--- config.mk ---
export PLATFORM = ihp-sg13g2
export DESIGN_NAME = instruction_fetch_stage
export DESIGN_NICKNAME = d
export VERILOG_FILES = /design/src/rtl/instruction_fetch_stage.sv
export SDC_FILE = /design/constraint.sdc
export NUM_CORES = 1
export LEC_CHECK = 0
export ABC_AREA = 1
export BUFFER_PORTS_ARGS = -buffer_cell sg13g2_buf_4
export CAP_MARGIN = 10
export CORE_ASPECT_RATIO = 0.5
export CORE_MARGIN = 17
export CORE_UTILIZATION = 49
export CTS_CLUSTER_DIAMETER = 50
export CTS_CLUSTER_SIZE = 5
export DETAILED_ROUTE_END_ITERATION = 8
export PLACE_DENSITY = 0.87
export SLEW_MARGIN = 20
export SYNTH_ARGS = -nofsm -noshare
export SYNTH_HDL_FRONTEND = slang
export SYNTH_SLANG_ARGS = --single-unit
--- constraint.sdc ---
create_clock -name clk -period 2.4 [get_ports clk]
set_clock_uncertainty 0.15 [all_clocks]
set_input_delay 0.48 -clock clk [delete_from_list [all_inputs] [get_ports clk]]
set_output_delay 0.48 -clock clk [all_outputs]
set_load 0.02 [all_outputs]
--- src/rtl/instruction_fetch_stage.sv ---
// Instruction fetch stage: owns the PC, presents it to instruction memory,
// and registers the returned word into the IF/ID pipeline register.
//
// Ports:
//   clk, reset_n        rising-edge clock, asynchronous active-low reset
//   stall               hazard-unit hold; freezes PC and IF/ID
//   branch_taken        redirect request from branch resolution
//   branch_target[31:0] byte address of the redirect
//   imem_pc[31:0]       fetch byte address (the PC register itself)
//   imem_rdata[31:0]    instruction word for imem_pc, same cycle
//   ifid_instr[31:0]    registered instruction to decode
//   ifid_pc_plus4[31:0] registered fetch address + 4
//   ifid_valid          IF/ID holds a real instruction (0 = bubble)
//   fetch_fault         sticky misaligned / out-of-range fetch flag
//   fetch_state[1:0]    BOOT=0, RUN=1, HALT=2
module instruction_fetch_stage #(
  parameter logic [31:0] RESET_PC   = 32'h0000_0000,
  parameter int unsigned IMEM_DEPTH = 1024
) (
  input  logic        clk,
  input  logic        reset_n,
  input  logic        stall,
  input  logic        branch_taken,
  input  logic [31:0] branch_target,
  output logic [31:0] imem_pc,
  input  logic [31:0] imem_rdata,
  output logic [31:0] ifid_instr,
  output logic [31:0] ifid_pc_plus4,
  output logic        ifid_valid,
  output logic        fetch_fault,
  output logic [1:0]  fetch_state
);

  localparam int unsigned XLEN = 32;
  localparam int unsigned SW   = 2;

  localparam logic [SW-1:0] ST_BOOT = 2'd0;
  localparam logic [SW-1:0] ST_RUN  = 2'd1;
  localparam logic [SW-1:0] ST_HALT = 2'd2;

  localparam logic [XLEN-1:0] DEPTH_WORDS = XLEN'(IMEM_DEPTH);
  localparam logic [XLEN-1:0] PC_STEP     = XLEN'(4);

  logic [SW-1:0]   state_q, state_d;
  logic [XLEN-1:0] pc_q, pc_d;
  logic [XLEN-1:0] instr_q, instr_d;
  logic [XLEN-1:0] pc4_q, pc4_d;
  logic            valid_q, valid_d;
  logic            fault_q, fault_d;

  logic [XLEN-1:0] pc_plus4_c;
  logic            misaligned_c;
  logic            out_of_range_c;

  // Address arithmetic and fault detection for the current PC / redirect.
  // The range check looks at the PC actually being fetched, so a PC that
  // wrapped through 2^32 is never presented as a valid fetch.
  assign pc_plus4_c     = pc_q + PC_STEP;
  assign misaligned_c   = branch_taken && (branch_target[1:0] != 2'b00);
  assign out_of_range_c = (pc_q >> 2) >= DEPTH_WORDS;

  // State and pipeline registers.
  always_ff @(posedge clk or negedge reset_n) begin
    if (!reset_n) begin
      state_q <= ST_BOOT;
      pc_q    <= RESET_PC;
      instr_q <= '0;
      pc4_q   <= '0;
      valid_q <= 1'b0;
      fault_q <= 1'b0;
    end else begin
      state_q <= state_d;
      pc_q    <= pc_d;
      instr_q <= instr_d;
      pc4_q   <= pc4_d;
      valid_q <= valid_d;
      fault_q <= fault_d;
    end
  end

  // Next-state logic: fault > branch > stall > sequential fetch.
  always_comb begin
    state_d = state_q;
    pc_d    = pc_q;
    instr_d = instr_q;
    pc4_d   = pc4_q;
    valid_d = valid_q;
    fault_d = fault_q;

    case (state_q)
      ST_BOOT: begin
        // One settling cycle: PC held, IF/ID stays a bubble.
        instr_d = '0;
        pc4_d   = '0;
        valid_d = 1'b0;
        state_d = ST_RUN;
      end

      ST_RUN: begin
        if (misaligned_c || out_of_range_c) begin
          // Bad target is not loaded; PC keeps the last good value.
          fault_d = 1'b1;
          instr_d = '0;
          pc4_d   = '0;
          valid_d = 1'b0;
          state_d = ST_HALT;
        end else if (branch_taken) begin
          // Redirect wins over stall; the wrong-path word is squashed.
          pc_d    = branch_target;
          instr_d = '0;
          pc4_d   = '0;
          valid_d = 1'b0;
        end else if (stall) begin
          pc_d = pc_q;
        end else begin
          instr_d = imem_rdata;
          pc4_d   = pc_plus4_c;
          valid_d = 1'b1;
          pc_d    = pc_plus4_c;
        end
      end

      ST_HALT: begin
        // Terminal until reset; stall and branch are ignored.
        valid_d = 1'b0;
      end

      default: begin
        state_d = ST_HALT;
        valid_d = 1'b0;
      end
    endcase
  end

  assign imem_pc       = pc_q;
  assign ifid_instr    = instr_q;
  assign ifid_pc_plus4 = pc4_q;
  assign ifid_valid    = valid_q;
  assign fetch_fault   = fault_q;
  assign fetch_state   = state_q;

endmodule

## Word-level counts from Yosys, hierarchy flattened

Index checks and enable logic that the tools add are counted.

| word-level totals | value |
|---|---|
| logic and storage cells | 39 |
| output and inout bits | 100 |
| register bits | 100 |
| bits of input ports | 68 |

| cells by class | value |
|---|---|
| bitwise gates (word level) | 2 |
| reductions and logical operators | 9 |
| magnitude comparators | 1 |
| equal/unequal tests | 5 |
| add/subtract/negate cells | 1 |
| multiplexer cells | 15 |

Operator list:

| cell | number |
|---|---|
| $mux W32 | 7 |
| $pmux W32 S2 | 2 |
| $add A32 B3 Y32 const B | 1 |
| $ge A30 B11 Y1 const B | 1 |
| $pmux W2 S3 | 1 |
| $reduce_and A2 Y1 | 3 |
| $mux W1 | 4 |
| $ne A4 B4 Y1 const B | 1 |
| $reduce_bool A2 Y1 | 2 |
| $reduce_and A3 Y1 | 1 |
| $eq A2 B1 Y1 const B | 1 |
| $eq A2 B2 Y1 const B | 1 |
| $logic_not A2 Y1 | 1 |
| $mux W2 | 1 |
| $ne A2 B1 Y1 const B | 1 |
| $ne A2 B2 Y1 const B | 1 |
| $not A1 Y1 | 2 |
| $logic_and A1 B1 Y1 | 1 |
| $logic_or A1 B1 Y1 | 1 |

## Longest topological paths before layout

| logic depth | value |
|---|---|
| depth in word-level cells | 5 |
| gate-level depth with buffers | 13 |
| depth with buffers taken out | 13 |

## Least setup slack after synthesis

No wires, ideal clock.

| timing | value |
|---|---|
| path type | register -> register |
| from | register pc_q[2] (netlist: imem_pc[2]) |
| to | register pc_q[28] (netlist: imem_pc[28]) |
| library setup time | 0.123 ns |
| setup slack | 0.165 ns |
| buffers on the path | 0 |
| arrival time | 1.962 ns |
| required time | 2.127 ns |
| stages on the path, launching flop included | 13 |
| cells stage by stage | dfrbpq_1 > nand3_1 > nor3_2 > nand4_1 > nor3_2 > nand4_1 > nor3_2 > nand4_1 > nor3_2 > nand2_1 > xnor2_1 > nor2_2 > o21ai_1 |

| on the way | value |
|---|---|
| cells in the longest elaborated chain, start to end | 4 |

RTL lines:

| element | RTL line | source |
|---|---|---|
| start: declaration | 45 | `logic [XLEN-1:0] pc_q, pc_d;` |
| start signal: assignment | 73 | `pc_q <= pc_d;` |
| parallel branches: the longest is 4 deep, another holds $add A32 B3 Y32 | - |  |

Several ways; the timed one is not identified. The select of a mux whose other input is x is not followed.
A chain may end at the register's enable or synchronous reset.

## Final worst setup path

| timing | value |
|---|---|
| from | register pc_q[2] (netlist: imem_pc[2]) |
| to | register pc_q[29] (netlist: imem_pc[29]) |

Same word-level chain as after synthesis.

==> impl_results.md <==
- Syn Inst Count: 458
- Register area share after synthesis: 0.559
- Global-route wire length before repair: 27,300 um
- CTS H-Tree Depth: 4
- Commonest non-fill, non-tap cells in the layout: buf_4, inv_1, dfrbpq_1
- Slew Limit Fails: 0
- Starting Density: 0.503
- WP data required: 2.43 ns
- Setup Crit Path Kind: reg2reg
- Root Buffer: buf_8
- Commonest non-fill, non-tap cell in the layout: buf_4
- CP peak stage delay: 0.23 ns
- Min Tclk post-route: 2.25 ns
- # Taps: 0
- Setup ws final: 0.148 ns
- Final worst-path cycle share: 0.938
- VDD IR max: 0.00540 V
- Leakage: 329 nW
- CP Cell Sequence: nand3_1 -> nor3_2 -> nand4_1 -> nor3_2 -> nand4_1 -> nor3_2 -> nand4_1 -> buf_2 -> nor3_2 -> inv_2 -> o21ai_1 -> nand3_1 -> nand2b_1 -> nand2_2
- Initial antenna violation count: 0
- Worst-Margin Slew: 0.306 ns
- Post-synthesis cell type count: 25
- Post-synth top area share: 0.559
- Synthesized cell area: 0.00709 mm^2
- Most used cell, CP: nor3_2
- Largest net degree at the start of global routing: 17
- Total CTS buffers: 17
- Core Area: 0.0141 mm^2
- Total track usage: 0.0978
- IO Port Bufs: 148
- Via/cell ratio: 5.64
- WHS Endpoint: ifid_valid
- Post-synth top area cell: dfrbpq_1
- Warning count from the yosys run: 1
- Reg2reg end: imem_pc[29]
- Cts hold-fix bufs: 0
- Post-Place Setup Slack: -0.0286 ns
- Fin nets: 729
- Routed Wire Length: between 15,000 and 20,000 um
- Drc violations: 0
- FF-to-FF path depth: 14
- Die area: roughly 0.024 mm^2
- Io pins: roughly 170
- Type of destination of the critical path: flip-flop
- Worst Path Arrival: 2.28 ns
- First-iteration detailed-routing DRC count: around 170
- Vias in the first global route: 3,918
- Yosys reg bits: 81
- Failing checks: max-fanout violations
- TNS Setup: 0 ns
- Pins over their fanout limit: 1
- Rows: 22
- Pwr/cell area: 324 mW/mm^2
- Main combinational cell family by area after synthesis: simple AND/OR/NAND/NOR gates
- Die Y: about 120 um
- Area Growth Syn to Fin: 45.8%
- Final RePlAce weighted congestion: around 0.53
- Hold Path Class: reg2reg
- Max cap viols: 0
- WL/cell: between 20 and 30 um
- TritonRoute pass-1 iters: 4
- # diodes: 0
- XOR/XNOR Fraction of Synth Area: 0.0123
- Final hold vios: 0
- Fillcell total: a little under 600
- Area contributors post-synth: dfrbpq_1, o21ai_1, inv_1
- Die W: slightly above 200 um
- Simple-Gate Fraction of Synth Area: 0.171
- Crit-path max FO: 7
- Worst r2r src: imem_pc[2]
- Final setup vio count: 0
- Area fraction in compound gates after synthesis: 0.153
- Synth Flop Type: dfrbpq_1
- CTS sink count: 81
- Hold path depth: 2
- Final antenna-violating net count: 0
- GRT overflow: 0
- Vias: 3,798
- Clk pin slew, worst setup/hold paths: 0.03 ns
- CTS tree: done
- Latest clock arrival within the worst-skew pair: 0.30 ns
- R2R setup slack: 0.15 ns
- Clock buffer depth: 2
- Fmax achieved: 0.444 GHz
- CP Launch Type: flip-flop
- Worst hold start: ifid_valid
- Slowest cell on crit path: dfrbpq_2
- HPWL Detailed: 14,000 um
- Slew headroom: 0.878
- Outcome: finished, violations left
- Post-synthesis mux area share: 0
- Syn Area/Cell: 15.5 um^2
- Layout cell share with drive strength beyond 1: 0.266
## state kept, by name, indices dropped and copies added, names as in the netlist
register,count
ifid_valid,1
ifid_pc_plus4,13
fetch_fault,1
imem_pc,32
fetch_state,2
ifid_instr,32
## cells in the mapped netlist, types with 5 or more instances
cell / n
dfrbpq_1: 81
nor2_1: 18
a21o_1: 7
nor3_1: 12
nand2_1: 24
nor4_1: 6
nand3_1: 46
nand4_1: 5
a21oi_1: 37
nand2b_1: 7
inv_1: 78
o21ai_1: 66
buf_1: 39
a22oi_1: 6
xnor2_1: 6
## cell families after synthesis
family | count (synthesis)
simple gates | 134
buf+inv | 120
flops | 81
compound gates | 116
other cells | 1
xor+xnor | 6
## power by group
group | internal [mW] | switching, mW
clock | 1.02 | 0.455
sequential | 1.76 | 0
combinational | 0.0597 | 0.0586
## worst max-delay path, delay by kind of cell (launching register included)
| family | cells | cell delay, ns |
|---|---|---|
| simple gates | 11 | 1.49 |
| compound gates | 1 | 0.09 |
| buf+inv | 2 | 0.17 |
| flops | 1 | 0.23 |
## through the flow
step	utilization	cell area [um^2]	power [mW]	hold WS, ns	instances
CTS	0.730	10300	3.36	0.147	666
detailed placement	0.670	9430	1.89	0.137	632
global placement	0.670	9430	1.89	0.137	632
floorplan	-	7220	1.81	0.175	476
finish	0.734	10300	3.35	0.146	674
global route	0.734	10300	3.43	0.152	674
## cell type report
cell class	instances	area [um^2]	share of cell area
tie	19	138	0.0133
inverter	79	432	0.0417
sequential	81	3970	0.384
multi-input combinational	256	2390	0.231
clock buffer	17	749	0.0724
timing repair buffer	207	2590	0.250
clock inverter	15	81.6	0.00789
## routing by layer
layer | share of wire | wire, um | up-vias | track usage
Metal2 | 0.55 | 9610 | 1727 | 0.260
Metal4 | 0.032 | 568 | 5 | 0.00171
Metal3 | 0.42 | 7370 | 101 | 0.145
Metal5 | 0.0019 | 34 | - | 0
Metal1 | - | - | 1965 | -
## how the worst max path moves through the flow
stage / slack, ns / to / start / cells past startpoint
after floorplan: 0.16 / imem_pc[28] / imem_pc[2] / 12
after global placement: 0.10 / imem_pc[28] / imem_pc[2] / 12
after detailed placement: -0.03 / imem_pc[28] / imem_pc[2] / 12
after CTS: 0.04 / imem_pc[28] / imem_pc[2] / 13
after global routing: -0.01 / imem_pc[30] / imem_pc[2] / 14
final: 0.15 / imem_pc[29] / imem_pc[2] / 14
## timing repair
item                       4_1_cts  5_1_grt
setup endpoints to repair        5        7
setup buffers                    2        8
gates resized for setup          0        2
pin swaps                        3        6
Note: power is estimated with default switching activity, not from simulation.
